File: src/rtl/t05_bitstream_arbiter.sv
// Two-source bit-serial packer: grants one producer per session, packs bits MSB-first
// into WORD_W-bit words and writes them to SRAM over a req/ack port, with zero-padded flush.
//
//   state   | meaning
//   --------+---------------------------------------------------------
//   IDLE    | no owner; arbitrates src0 > src1 > flush
//   SRC0    | src0 owns the packer, bits accepted
//   SRC1    | src1 owns the packer, bits accepted
//   WAIT_WR | full word on wr_data, waiting for wr_ack
//   FLUSH   | write out the partial word (if any), padded with zeros
//   FIN     | flush_done pulse, then back to IDLE
module t05_bitstream_arbiter #(
    parameter int WORD_W    = 32,
    parameter int ADDR_W    = 16,
    parameter int BASE_ADDR = 0
) (
    input  logic              clk,
    input  logic              nrst,
    input  logic              src0_req,
    input  logic              src0_bit,
    input  logic              src0_valid,
    input  logic              src0_done,
    output logic              src0_gnt,
    output logic              src0_ready,
    input  logic              src1_req,
    input  logic              src1_bit,
    input  logic              src1_valid,
    input  logic              src1_done,
    output logic              src1_gnt,
    output logic              src1_ready,
    input  logic              flush,
    output logic              wr_req,
    output logic [ADDR_W-1:0] wr_addr,
    output logic [WORD_W-1:0] wr_data,
    input  logic              wr_ack,
    output logic [31:0]       total_bits,
    output logic              flush_done,
    output logic              busy
);

    localparam int CNT_W = $clog2(WORD_W) + 1;

    localparam logic [2:0] ST_IDLE    = 3'd0;
    localparam logic [2:0] ST_SRC0    = 3'd1;
    localparam logic [2:0] ST_SRC1    = 3'd2;
    localparam logic [2:0] ST_WAIT_WR = 3'd3;
    localparam logic [2:0] ST_FLUSH   = 3'd4;
    localparam logic [2:0] ST_FIN     = 3'd5;

    logic [2:0]        state;
    logic [2:0]        ret_state;
    logic [WORD_W-1:0] sr;
    logic [WORD_W-1:0] sr_next;
    logic [CNT_W-1:0]  cnt;
    logic [CNT_W-1:0]  shamt;
    logic              accept;
    logic              acc_bit;
    logic              sess_done;
    logic              word_full;

    assign src0_ready = src0_gnt && (state == ST_SRC0);
    assign src1_ready = src1_gnt && (state == ST_SRC1);
    assign busy       = (state != ST_IDLE);

    always_comb begin
        accept    = (src0_valid && src0_ready) || (src1_valid && src1_ready);
        acc_bit   = src1_ready ? src1_bit : src0_bit;
        sess_done = (src0_done && src0_ready) || (src1_done && src1_ready);
        sr_next   = {sr[WORD_W-2:0], acc_bit};
        word_full = accept && (cnt == CNT_W'(WORD_W - 1));
        // Left-align the partial word so the first accepted bit lands on the MSB.
        shamt     = CNT_W'(WORD_W) - cnt;
    end

    always_ff @(posedge clk or negedge nrst) begin
        if (!nrst) begin
            state      <= ST_IDLE;
            ret_state  <= ST_IDLE;
            src0_gnt   <= 1'b0;
            src1_gnt   <= 1'b0;
            sr         <= '0;
            cnt        <= '0;
            wr_req     <= 1'b0;
            wr_addr    <= ADDR_W'(BASE_ADDR);
            wr_data    <= '0;
            total_bits <= '0;
            flush_done <= 1'b0;
        end else begin
            flush_done <= 1'b0;
            case (state)
                ST_IDLE: begin
                    if (src0_req) begin
                        src0_gnt <= 1'b1;
                        state    <= ST_SRC0;
                    end else if (src1_req) begin
                        src1_gnt <= 1'b1;
                        state    <= ST_SRC1;
                    end else if (flush) begin
                        state <= ST_FLUSH;
                    end
                end
                ST_SRC0, ST_SRC1: begin
                    if (accept) begin
                        sr         <= sr_next;
                        cnt        <= cnt + CNT_W'(1);
                        total_bits <= total_bits + 32'd1;
                    end
                    if (word_full) begin
                        wr_data   <= sr_next;
                        wr_req    <= 1'b1;
                        cnt       <= '0;
                        state     <= ST_WAIT_WR;
                        ret_state <= sess_done ? ST_IDLE : state;
                    end else if (sess_done) begin
                        state <= ST_IDLE;
                    end
                    if (sess_done) begin
                        src0_gnt <= 1'b0;
                        src1_gnt <= 1'b0;
                    end
                end
                ST_WAIT_WR: begin
                    if (wr_req && wr_ack) begin
                        wr_req  <= 1'b0;
                        wr_addr <= wr_addr + ADDR_W'(1);
                        state   <= ret_state;
                    end
                end
                ST_FLUSH: begin
                    if (cnt == '0) begin
                        state      <= ST_FIN;
                        flush_done <= 1'b1;
                    end else if (!wr_req) begin
                        wr_data <= sr << shamt;
                        wr_req  <= 1'b1;
                    end else if (wr_ack) begin
                        wr_req     <= 1'b0;
                        wr_addr    <= wr_addr + ADDR_W'(1);
                        cnt        <= '0;
                        state      <= ST_FIN;
                        flush_done <= 1'b1;
                    end
                end
                ST_FIN: begin
                    state <= ST_IDLE;
                end
                default: begin
                    state <= ST_IDLE;
                end
            endcase
        end
    end

endmodule

File: config.mk
export PLATFORM = asap7
export DESIGN_NAME = t05_bitstream_arbiter
export DESIGN_NICKNAME = d
export VERILOG_FILES = /design/src/rtl/t05_bitstream_arbiter.sv
export SDC_FILE = /design/constraint.sdc
export NUM_CORES = 1
export LEC_CHECK = 0
export CAP_MARGIN = 20
export CORE_MARGIN = 1.5
export CORE_UTILIZATION = 46
export CORNER = WC
export CTS_CLUSTER_SIZE = 14
export DETAILED_ROUTE_END_ITERATION = 7
export DONT_BUFFER_PORTS = 1
export GPL_TIMING_DRIVEN = 0
export PLACE_DENSITY = 0.75
export SYNTH_ARGS = -nofsm -noshare
export SYNTH_HDL_FRONTEND = slang
export SYNTH_SLANG_ARGS = --single-unit
File: constraint.sdc
# times in ps, capacitances in fF
create_clock -name clk -period 760 [get_ports clk]
set_input_delay 0 -clock clk [delete_from_list [all_inputs] [get_ports clk]]
set_output_delay 0 -clock clk [all_outputs]
set_load 5 [all_outputs]
==> reports/results.tsv, run 1 <==
stage	metric	value	unit
clock_network	CTS root buffer	BUFx4	
sta	Least-Margin Pin Slew	297	ps
power_and_ir_drop	Cell Pwr Density	2400	nW/µm²
logic_synthesis	Synth cell types	40	
worst_setup_path	crit path cell chain	INVx2, OR5x1, BUFx2, AO211x2, AND2x2, BUFx3, BUFx3, AOI22x1	
clock_network	hold_buf cts	40	
logic_synthesis	sequential area share after synthesis	39.8	%
worst_setup_path	Critical Path RT	850	ps
grt	first-pass GRT wire length	4470	µm
sta	Clock Skew	10.8	ps
sta	Slew Limit Fails	0	
grt	vias in the first global route	8292	
power_and_ir_drop	Clock Power Share	48.6	%
logic_synthesis	mean post-synth cell area	0.140	µm²
logic_synthesis	Yosys warning count	1	
sta	Fin. Hold Viols	0	
run	maxcap violations	0	
worst_setup_path	Worst Setup Path Type	reg2reg	
logic_synthesis	Mapped Cells	871	
logic_synthesis	synth top area cells	DFFASRHQNx1, OA211x2, XNOR2x2, OR3x1, INVx1	
floorplanning	die area	372	µm²
floorplanning	Die Width	19.3	µm
layout	nets	1069	
logic_synthesis	top cell type by total area after synthesis	DFFASRHQNx1	
logic_synthesis	largest family of logic cells by synthesized area	compound AO/OA/AOI/OAI gates	
clock_network	maximum level of the CTS H-tree	4	
detailed_routing	wire length per cell	2.46	µm
logic_synthesis	XOR/XNOR Fraction of Synth Area	5.94	%
logic_synthesis	compound-gate portion of the synthesized area	26.7	%
logic_synthesis	count leader, synth	DFFASRHQNx1	
logic_synthesis	Simple-Gate Fraction of Synth Area	19.9	%
worst_setup_path	Crit Path Max Fanout	10	
sta	Tcrit/Tclk final	79.3	%
worst_setup_path	Worst setup EP type	flop	
power_and_ir_drop	Pleak	1570	nW
worst_setup_path	slowest cell delay on critical path	124	ps
power_and_ir_drop	Switching Share	32.9	%
power_and_ir_drop	Cell Int Power	0.000225	W
clock_network	clk buf depth	2	
layout	P&R area growth vs syn	15.1	%
clock_network	number of buffers created by CTS	17	
worst_setup_path	slowest CP cell	DFFASRHQNx1	
place	post-DP HPWL	2240	µm
power_and_ir_drop	combinational share of power	13.4	%
clock_network	CTS clk-pin slew, worst paths	25	ps
hold_path	Hold Path Class	in2async	
sta	min Tclk post-route	603	ps
worst_setup_path	Worst Setup Start Kind	flop	
sta	Max Clock Freq	1660	MHz
logic_synthesis	Adder-Cell Fraction of Synth Area	0	%
clock_network	Num Clock Sinks	128	
worst_setup_path	crit path DAT	693	ps
power_and_ir_drop	Worst VDD drop	2020	µV
floorplanning	starting density of the core	47.1	%
grt	largest net degree at the start of global routing	129	
clock_network	Worst-Skew Late Latency	128	ps
sta	final setup vio count	0	
detailed_routing	WL final	2920	µm
floorplanning	Die H	19.3	µm
sta	Final TNS setup	0	ps
grt	Overflow after GRT	0	
detailed_routing	Starting DRT DRC Count	311	
clock_network	post-CTS setup buffer count	0	
detailed_routing	drc violations	0	
logic_synthesis	commonest cells in the netlist	DFFASRHQNx1, INVx1, OR3x1, OA211x2, BUFx2	
place	final RePlAce weighted congestion	0.642	
layout	filler instances	1277	
layout	share of layout cells above drive strength 1	35.6	%
sta	RSZ-0062 raised after global routing	no	
logic_synthesis	Primary FF master, synth	DFFASRHQNx1	
power_and_ir_drop	Net Switching	0.000111	W
logic_synthesis	Post-synth ARST share	100	%
logic_synthesis	synthesized area	122	µm²
floorplanning	row cnt	59	
status	status	completed	
worst_setup_path	Worst path most repeated cell	BUFx3	
power_and_ir_drop	sequential share of power	38.0	%
grt	GR Util All Layers	9.34	%
floorplanning	Core ar.	259	µm²
floorplanning	total I/O pin count	99	
detailed_routing	Pre-antenna DRT Iters	4	
detailed_routing	Vias per Instance	7.95	
layout	number of inserted diodes	0	
worst_setup_path	R2R setup slack	157	ps
logic_synthesis	proportion of netlist area held by the largest area contributor	39.8	%
clock_network	CTS tree	done	
sta	Max-Slew Margin vs Limit	7.32	%
place	Port Buffers	0	
logic_synthesis	synthesized flop and latch total	128	
layout	fin util	54.2	%
detailed_routing	ANT nets after route	0	
detailed_routing	routed via count	9446	
-- registers in the layout, indices dropped and copies added (netlist names) --
register	count
cnt	6
flush_done	1
total_bits	32
wr_req	1
sr	32
wr_data	32
src1_gnt	1
src0_gnt	1
wr_addr	16
state	3
ret_state	3
-- cells by family (layout without fill, tap and decap cells) --
logic type | after synthesis | count (layout)
buffers and inverters | 168 | 240
AOI/OAI and AO/OA | 263 | 263
and+or+nand+nor | 266 | 266
xor gates and xnor gates | 45 | 45
DFF | 128 | 128
other | 1 | 128
-- power groups by stage --
stage / sequential, W / clock [W] / combinational [W]
2_1_floorplan: 0.000130 / 0 / 0.0000359
3_3_place_gp: 0.000131 / 0 / 0.0000396
3_5_place_dp: 0.000131 / 0 / 0.0000397
4_1_cts: 0.000128 / 0.000164 / 0.0000448
5_1_grt: 0.000129 / 0.000169 / 0.0000474
6_report: 0.000128 / 0.000164 / 0.0000453
-- critical path: cells and delay by family (launching register included) --
family	cells	cell delay, ps
buffers and inverters	4	211
and+or+nand+nor	2	134
DFF	1	124
AOI/OAI and AO/OA	2	90
-- final timing paths --
kind / startpoint / endpoint / cells past startpoint
max reg2reg: state[2]$_DFFE_PN0P_ / wr_data[14]$_DFFE_PN0P_ / 8
min: nrst / sr[11]$_DFFE_PN0P_ / 5
min in group clk: wr_ack / wr_req$_DFFE_PN0P_ / 6
max in group asynchronous: nrst / wr_data[4]$_DFFE_PN0P_ / 5
max: state[2]$_DFFE_PN0P_ / wr_data[14]$_DFFE_PN0P_ / 8
min reg2reg: ret_state[1]$_DFFE_PN0P_ / ret_state[1]$_DFFE_PN0P_ / 1
-- routing by layer --
layer / part of all wire, % / wire length, µm / global-route usage, % / vias up
M1: - / - / - / 3343
M2: 34 / 996 / 21.2 / 5184
M3: 49 / 1440 / 19.1 / 804
M4: 13 / 371 / 2.82 / 113
M5: 3.8 / 112 / 2.53 / 2
M6: 0 / 0 / 0 / 0
M7: 0 / 0 / 0 / -
-- stage by stage --
| stage | hold slack [ps] | worst slack [ps] | area, µm² | power, W | std cells |
|---|---|---|---|---|---|
| after global routing | 6.75 | 143 | 140 | 0.000345 | 1188 |
| after floorplan | -28.2 | 234 | 128 | 0.000166 | 998 |
| after detailed placement | -20.4 | 166 | 131 | 0.000171 | 1116 |
| after global placement | -19.7 | 168 | 131 | 0.000171 | 1116 |
| after CTS | 4.82 | 160 | 140 | 0.000338 | 1188 |
| final | 1.67 | 157 | 140 | 0.000338 | 1188 |
-- layout by cell type, fill, tap and decap left out, types with 8 or more instances in the layout --
| cell | n |
|---|---|
| OR2x2 | 42 |
| AOI22x1 | 14 |
| OR4x1 | 15 |
| XNOR2x2 | 43 |
| OA222x2 | 13 |
| OR3x1 | 77 |
| AO211x2 | 9 |
| TIEHIx1 | 128 |
| AO21x1 | 31 |
| OAI21x1 | 26 |
| OR5x1 | 12 |
| AOI21x1 | 35 |
| OA211x2 | 66 |
| INVx1 | 109 |
| BUFx10 | 16 |
| DFFASRHQNx1 | 128 |
| NAND2x1 | 29 |
| BUFx2 | 86 |
| AOI211x1 | 8 |
| OA21x2 | 42 |
| AND3x1 | 45 |
| AND2x2 | 23 |
| NOR2x1 | 11 |
-- cell type report --
type	instances	area, µm²	area share (%)
Multi-Input combinational cell	574	64.1	45.7
Clock buffer	17	3.37	2.40
Sequential cell	128	48.5	34.6
Timing Repair Buffer	40	3.12	2.22
Buffer	57	4.37	3.12
Inverter	111	4.88	3.48
Tap cell	118	3.44	2.45
Clock inverter	15	2.96	2.11
Tie cell	128	5.60	3.99
Power figures use the tool's default switching activity.
==> run 2, diff against run 1 <==
Settings changed: ABC_AREA set to 1.
Clock period 760 ps to 630 ps, I/O delays scaled along.
==> run 2 against run 1 <==
Net effect: utilization decreased by 1.7 points; die area increased by 17%; critical path depth increased by 3; final area increased by 17%; hold slack improved by 2.9 ps; critical path type unchanged; largest power group is now combinational logic; global-route usage decreased by 0.10 points.
==> reports/results.tsv, run 2 <==
stage	metric	value	unit	change
grt	GR Util M4	3.32	%	+0.49 points
logic_synthesis	Yosys warning count	1		unchanged
sta	Max-Slew Margin vs Limit	12.8	%	+5.5 points
worst_setup_path	Crit Path Max Fanout	10		unchanged
floorplanning	starting density of the core	46.8	%	-0.28 points
power_and_ir_drop	Clock Power Share	12.8	%	-36 points
power_and_ir_drop	sequential share of power	20.8	%	-17 points
place	final RePlAce weighted congestion	0.622		-3.1%
power_and_ir_drop	Switching Share	53.7	%	+21 points
detailed_routing	Vias per Instance	6.99		-12%
sta	Max Clock Freq	1840	MHz	+11%
logic_synthesis	top cell type by total area after synthesis	DFFASRHQNx1		
detailed_routing	drc violations	0		unchanged
worst_setup_path	FF-to-FF Start	state[0]$_DFFE_PN0P_		
logic_synthesis	count leader, synth	INVx1		
layout	commonest non-fill, non-tap cell in the layout	INVx1		
worst_setup_path	Crit path max-delay family	buffers and inverters		
grt	GR Util All Layers	9.23	%	-0.10 points
clock_network	post-CTS setup buffer count	0		unchanged
sta	WHS	4.58	ps	+2.91 ps
grt	GR Util M2	20.5	%	-0.69 points
layout	share of layout cells above drive strength 1	20.7	%	-15 points
layout	fin cells	1480		+25%
layout	P&R area growth vs syn	12.3	%	
place	Cells after DPL	1402		+26%
hold_path	hold path start	src0_valid		
logic_synthesis	sequential area share after synthesis	33.2	%	-6.5 points
logic_synthesis	Primary FF master, synth	DFFASRHQNx1		
power_and_ir_drop	overall power	0.00149	W	+340%
worst_setup_path	FF-to-FF path depth	11		+3
worst_setup_path	slowest CP cell	DFFASRHQNx1		
grt	vias in the first global route	9615		+16%
layout	fin area	164	µm²	+17%
floorplanning	Die H	20.8	µm	+7.9%
logic_synthesis	synth top area cells	DFFASRHQNx1, OAI21x1, AOI21x1, NOR2x1, NAND2x1		
worst_setup_path	CP Buf/Inv Count	5		+1
sta	min Tclk post-route	545	ps	-58.3 ps
layout	filler instances	1638		+28%
grt	busiest grt layer	M2		
power_and_ir_drop	Cell Int Power	0.000689	W	+210%
sta	Clock Skew	8.34	ps	-2.43 ps
sta	Least-Margin Pin Slew	279	ps	-17.5 ps
worst_setup_path	RR Endpoint	wr_data[9]$_DFFE_PN0P_		
floorplanning	Core ar.	312	µm²	+20%
floorplanning	total I/O pin count	99		unchanged
detailed_routing	routed via count	10300		+9.5%
detailed_routing	Pre-antenna DRT Iters	4		unchanged
place	Placed Instance Area	155	µm²	+19%
layout	nets	1351		+26%
clock_network	number of buffers created by CTS	17		unchanged
status	status	completed		
layout	number of inserted diodes	0		unchanged
worst_setup_path	slowest cell delay on critical path	116	ps	-7 ps
floorplanning	row cnt	65		+10%
grt	M3 Usage GRT	18.7	%	-0.32 points
worst_setup_path	crit path cell chain	NAND2x1, INVx2, NAND2x2, INVx2, AO21x1, BUFx3, NAND3x2, BUFx6f, BUFx6f, NAND2x1, OAI21x1		
sta	Slew Limit Fails	0		unchanged
worst_setup_path	Worst Setup Path Type	reg2reg		
power_and_ir_drop	combinational share of power	66.4	%	+53 points
worst_setup_path	R2R setup slack	85	ps	-72 ps
detailed_routing	wire length per cell	2.18	µm	-11%
clock_network	maximum level of the CTS H-tree	4		unchanged
detailed_routing	WL final	3220	µm	+10%
layout	most frequent cells in the layout	INVx1, NOR2x1, OAI21x1		
worst_setup_path	Critical Path RT	721	ps	-129 ps
floorplanning	Die Width	20.8	µm	+7.9%
clock_network	Worst-Skew Late Latency	127	ps	about the same
place	post-DP HPWL	2530	µm	+13%
logic_synthesis	Mapped Cells	1145		+31%
logic_synthesis	proportion of netlist area held by the largest area contributor	33.2	%	-6.5 points
floorplanning	die area	433	µm²	+17%
clock_network	CTS clk-pin slew, worst paths	23	ps	-3 ps
clock_network	clk buf depth	2		unchanged
clock_network	CTS root buffer	BUFx4		
power_and_ir_drop	Cell Pwr Density	9100	nW/µm²	+280%
power_and_ir_drop	Worst VDD drop	3650	µV	+81%
logic_synthesis	mean post-synth cell area	0.127	µm²	-9.0%
clock_network	Num Clock Sinks	128		unchanged
worst_setup_path	Worst setup EP type	flop		
power_and_ir_drop	Pleak	1720	nW	+9.3%
grt	Overflow after GRT	0		unchanged
detailed_routing	ANT nets after route	0		unchanged
logic_synthesis	Post-synth ARST share	100	%	unchanged
hold_path	Hold Path Class	in2reg		
worst_setup_path	crit path DAT	636	ps	-58 ps
power_and_ir_drop	Net Switching	0.000801	W	+620%
sta	Tcrit/Tclk final	86.4	%	+7.1 points
sta	Final TNS setup	0	ps	unchanged
sta	RSZ-0062 raised after global routing	no		
grt	largest net degree at the start of global routing	129		unchanged
logic_synthesis	synthesized flop and latch total	128		unchanged
sta	Fin. Hold Viols	0		unchanged
hold_path	Hold Path End	total_bits[1]$_DFFE_PN0P_		
sta	final setup vio count	0		unchanged
clock_network	CTS tree	done		
grt	first-pass GRT wire length	5090	µm	+14%
logic_synthesis	commonest cells in the netlist	INVx1, NOR2x1, OAI21x1, DFFASRHQNx1, AOI21x1		
logic_synthesis	synthesized area	146	µm²	+20%
logic_synthesis	Synth cell types	33		-18%
run	maxcap violations	0		unchanged
detailed_routing	Starting DRT DRC Count	193		-38%
layout	Top Registers	sr (32), total_bits (32), wr_data (32)		
worst_setup_path	Worst Setup Start Kind	flop		
place	Port Buffers	0		unchanged
hold_path	Hold Path Depth	5		
-- run 2: cell types whose count changed after synthesis, moves of 55 or more --
cell / previous run / this run
NOR2x1: 11 / 151
OAI21x1: 26 / 146
OA211x2: 66 / 2
OR3x1: 77 / 6
AOI21x1: 35 / 125
NAND2x1: 29 / 84
-- run 2: repair_timing --
action / 4_1_cts / 5_1_grt
hold buffers: 48 / 0
setup endpoints to repair: 0 / 0
endpoints found under the hold margin: 147 / 0
-- run 2: power groups by stage --
stage / clock, W / combinational [W] / sequential [W]
after floorplan: 0 / 0.000859 / 0.000306
after global placement: 0 / 0.000960 / 0.000312
after detailed placement: 0 / 0.000968 / 0.000313
after CTS: 0.000193 / 0.000991 / 0.000310
after global routing: 0.000201 / 0.00104 / 0.000315
final: 0.000191 / 0.000991 / 0.000310
-- run 2: cell type report --
type / count / area, µm² / area share (%)
clock inverters: 7 / 0.627 / 0.382
clock buffers: 23 / 4.27 / 2.61
well taps: 130 / 3.79 / 2.31
plain buffers: 59 / 5.60 / 3.42
repair buffers: 48 / 3.70 / 2.26
tie cells: 128 / 5.60 / 3.42
multi-input cells: 796 / 84.6 / 51.6
flip-flops and latches: 128 / 48.5 / 29.6
inverters: 161 / 7.17 / 4.38
-- run 2: how the worst max path moves through the flow --
stage | from | endpoint | slack [ps] | cells after the start
global route | state[1]$_DFFE_PN0P_ | wr_data[2]$_DFFE_PN0P_ | 54 | 10
global placement | state[0]$_DFFE_PN0P_ | wr_data[3]$_DFFE_PN0P_ | 94 | 11
detailed placement | state[1]$_DFFE_PN0P_ | wr_data[4]$_DFFE_PN0P_ | 93 | 10
finish | state[0]$_DFFE_PN0P_ | wr_data[9]$_DFFE_PN0P_ | 85 | 11
floorplan | state[0]$_DFFE_PN0P_ | wr_data[2]$_DFFE_PN0P_ | 144 | 11
CTS | state[1]$_DFFE_PN0P_ | wr_data[5]$_DFFE_PN0P_ | 89 | 10
-- run 2: through the flow --
step / setup slack, ps / utilization [%]
2_1_floorplan: 144 / -
3_3_place_gp: 94.4 / 49.8
3_5_place_dp: 92.7 / 49.8
4_1_cts: 88.9 / 52.6
5_1_grt: 54.4 / 52.6
6_report: 85.4 / 52.6
-- run 2: layer usage --
metal,wire length (µm),up-vias
M7,0,-
M6,4,0
M5,96,2
M4,342,84
M3,1600,586
M2,1180,5713
M1,-,3962
-- run 2: logic make-up (layout without fill, tap and decap cells) --
family	after synthesis	after routing	synth area share, %
flops	128	128	33.2
buf+inv	220	298	8.75
simple gates	378	378	24.5
other cells	1	128	0.0300
compound gates	373	373	28.6
xor+xnor	45	45	4.94
-- run 2: tightest hold or removal path: stages --
cell and delay (ps):
INVx1 8, NOR3x1 24, NOR2x2 35, NOR2x1 36
XOR2x2 48
==> run 3, diff against run 2 <==
Settings changed: ABC_AREA 1 to not set, MAX_ROUTING_LAYER set to M5.
==> run 3 against run 2 <==
Net effect: register-to-register slack got worse by 60 ps; critical endpoint is now wr_data[14]$_DFFE_PN0P_; via count fell by 9.3%; largest cell class unchanged; count of clock-buffer cells in the layout fell by 6; critical path type unchanged; die area fell by 14%; sequential cell count did not move; hold slack got worse by 4.3 ps; maximum frequency fell by 9.9%.
==> reports/results.tsv, run 3 (synthesis results as in run 1) <==
stage	metric	value	unit	change
status	status	completed		
detailed_routing	Vias per Instance	7.90		+13%
sta	Final TNS setup	0	ps	unchanged
sta	min Tclk post-route	605	ps	+60.1 ps
grt	GR Util M2	21.4	%	+0.89 points
grt	vias in the first global route	8259		-14%
grt	busiest grt layer	M2		
clock_network	post-CTS setup buffer count	0		unchanged
worst_setup_path	RR Endpoint	wr_data[14]$_DFFE_PN0P_		
detailed_routing	WL final	2930	µm	-9.2%
layout	fin cells	1188		-20%
grt	M3 Usage GRT	19.1	%	+0.37 points
run	maxcap violations	0		unchanged
worst_setup_path	Worst Setup Path Type	reg2reg		
clock_network	maximum level of the CTS H-tree	4		unchanged
floorplanning	row cnt	59		-9.2%
detailed_routing	M4 wire len	353	µm	+3.2%
worst_setup_path	FF-to-FF Start	state[2]$_DFFE_PN0P_		
grt	GR Util All Layers	12.2	%	+3.0 points
clock_network	clk buf depth	2		unchanged
detailed_routing	WL M2	1020	µm	-14%
power_and_ir_drop	Cell Int Power	0.000271	W	-61%
worst_setup_path	slowest CP cell	DFFASRHQNx1		
floorplanning	starting density of the core	47.1	%	+0.28 points
detailed_routing	wire length per cell	2.46	µm	+13%
clock_network	CTS root buffer	BUFx4		
floorplanning	total I/O pin count	99		unchanged
clock_network	number of buffers created by CTS	17		unchanged
layout	filler instances	1277		-22%
sta	RSZ-0062 raised after global routing	no		
sta	Least-Margin Pin Slew	299	ps	+19.7 ps
worst_setup_path	Worst setup EP type	flop		
layout	P&R area growth vs syn	15.1	%	
power_and_ir_drop	Worst VDD drop	2420	µV	-34%
place	post-DP HPWL	2240	µm	-12%
layout	most frequent cells in the layout	DFFASRHQNx1, TIEHIx1, INVx1		
power_and_ir_drop	Clock Power Share	48.5	%	+36 points
sta	Max Clock Freq	1650	MHz	-9.9%
grt	Overflow after GRT	0		unchanged
clock_network	Num Clock Sinks	128		unchanged
sta	Fin. Hold Viols	0		unchanged
power_and_ir_drop	sequential share of power	38.1	%	+17 points
sta	Slew Limit Fails	0		unchanged
layout	nets	1069		-21%
detailed_routing	Pre-antenna DRT Iters	4		unchanged
clock_network	hold_buf cts	40		-17%
floorplanning	die area	372	µm²	-14%
detailed_routing	drc violations	0		unchanged
power_and_ir_drop	Pleak	1570	nW	-8.6%
clock_network	CTS clk-pin slew, worst paths	25	ps	+2 ps
detailed_routing	routed via count	9384		-9.3%
grt	first-pass GRT wire length	4480	µm	-12%
worst_setup_path	slowest cell delay on critical path	124	ps	+7 ps
worst_setup_path	R2R setup slack	25	ps	-60 ps
clock_network	Worst-Skew Late Latency	128	ps	about the same
worst_setup_path	Critical Path RT	721	ps	about the same
hold_path	Hold Path Class	in2async		
detailed_routing	Starting DRT DRC Count	359		+86%
worst_setup_path	crit path cell chain	INVx2, OR5x1, BUFx2, AO211x2, AND2x2, BUFx3, BUFx3, AOI22x1		
worst_setup_path	crit path DAT	696	ps	+60 ps
sta	Tcrit/Tclk final	96.0	%	+9.5 points
place	Port Buffers	0		unchanged
floorplanning	Die H	19.3	µm	-7.4%
worst_setup_path	Worst Setup Start Kind	flop		
power_and_ir_drop	Switching Share	32.8	%	-21 points
power_and_ir_drop	Cell Pwr Density	2890	nW/µm²	-68%
detailed_routing	ANT nets after route	0		unchanged
place	final RePlAce weighted congestion	0.725		+17%
floorplanning	Die Width	19.3	µm	-7.4%
power_and_ir_drop	Net Switching	0.000133	W	-83%
layout	share of layout cells above drive strength 1	35.6	%	+15 points
sta	Clock Skew	10.6	ps	+2.25 ps
worst_setup_path	Worst path most repeated cell	BUFx3		
worst_setup_path	Crit Path Max Fanout	10		unchanged
detailed_routing	routed wl M3	1440	µm	-9.6%
worst_setup_path	FF-to-FF path depth	8		-3
sta	Max-Slew Margin vs Limit	6.61	%	-6.2 points
layout	Top Registers	sr (32), total_bits (32), wr_data (32)		
grt	GR Util M4	2.70	%	-0.62 points
layout	number of inserted diodes	0		unchanged
sta	final setup vio count	0		unchanged
grt	largest net degree at the start of global routing	129		unchanged
clock_network	CTS tree	done		
place	Cells after DPL	1116		-20%
power_and_ir_drop	combinational share of power	13.4	%	-53 points
floorplanning	Core ar.	259	µm²	-17%
==> run 3: worst max path at each step <==
stage | start | endpoint | slack [ps] | depth (start not counted)
2_1_floorplan | state[2]$_DFFE_PN0P_ | wr_data[10]$_DFFE_PN0P_ | 104 | 8
3_3_place_gp | state[2]$_DFFE_PN0P_ | wr_data[14]$_DFFE_PN0P_ | 38 | 8
3_5_place_dp | state[2]$_DFFE_PN0P_ | wr_data[9]$_DFFE_PN0P_ | 36 | 8
4_1_cts | state[2]$_DFFE_PN0P_ | wr_data[14]$_DFFE_PN0P_ | 30 | 8
5_1_grt | state[2]$_DFFE_PN0P_ | wr_data[14]$_DFFE_PN0P_ | 12 | 8
6_report | state[2]$_DFFE_PN0P_ | wr_data[14]$_DFFE_PN0P_ | 25 | 8
==> run 3: power by group through the flow <==
stage | clock (W) | sequential (W) | combinational [W]
after detailed placement | 0 | 0.000158 | 0.0000477
after floorplan | 0 | 0.000157 | 0.0000430
after global routing | 0.000204 | 0.000155 | 0.0000570
after CTS | 0.000198 | 0.000155 | 0.0000538
after global placement | 0 | 0.000158 | 0.0000476
final | 0.000197 | 0.000155 | 0.0000544
==> run 3: layout make-up <==
type / instances / area [µm²] / share of cell area (%)
timing repair buffer: 40 / 3.12 / 2.22
buffer: 57 / 4.37 / 3.12
multi-input combinational: 574 / 64.1 / 45.7
inverter: 111 / 4.88 / 3.48
clock inverter: 15 / 2.96 / 2.11
clock buffer: 17 / 3.37 / 2.40
tie: 128 / 5.60 / 3.99
tap: 118 / 3.44 / 2.45
sequential: 128 / 48.5 / 34.6
==> run 3: stage by stage <==
step	worst slack, ps	utilization [%]	cell area, µm²	hold WS, ps	power [W]
floorplan	104	-	128	-28.2	0.000200
global placement	38.0	50.6	131	-19.6	0.000206
detailed placement	35.5	50.6	131	-20.3	0.000206
CTS	30.2	54.2	140	4.78	0.000407
global route	12.2	54.2	140	6.32	0.000416
finish	25.3	54.2	140	0.241	0.000406
==> run 3: critical path, delay by kind of cell (launching register included) <==
family	cells	cell delay (ps)
flops	1	124
compound gates	2	90
buf+inv	4	213
simple gates	2	135
==> run 3: layer usage <==
layer | part of all wire [%] | vias up
M5 | 3.7 | 0
M4 | 12 | 109
M3 | 49 | 778
M7 | 0 | -
M6 | 0 | 0
M1 | - | 3344
M2 | 35 | 5153
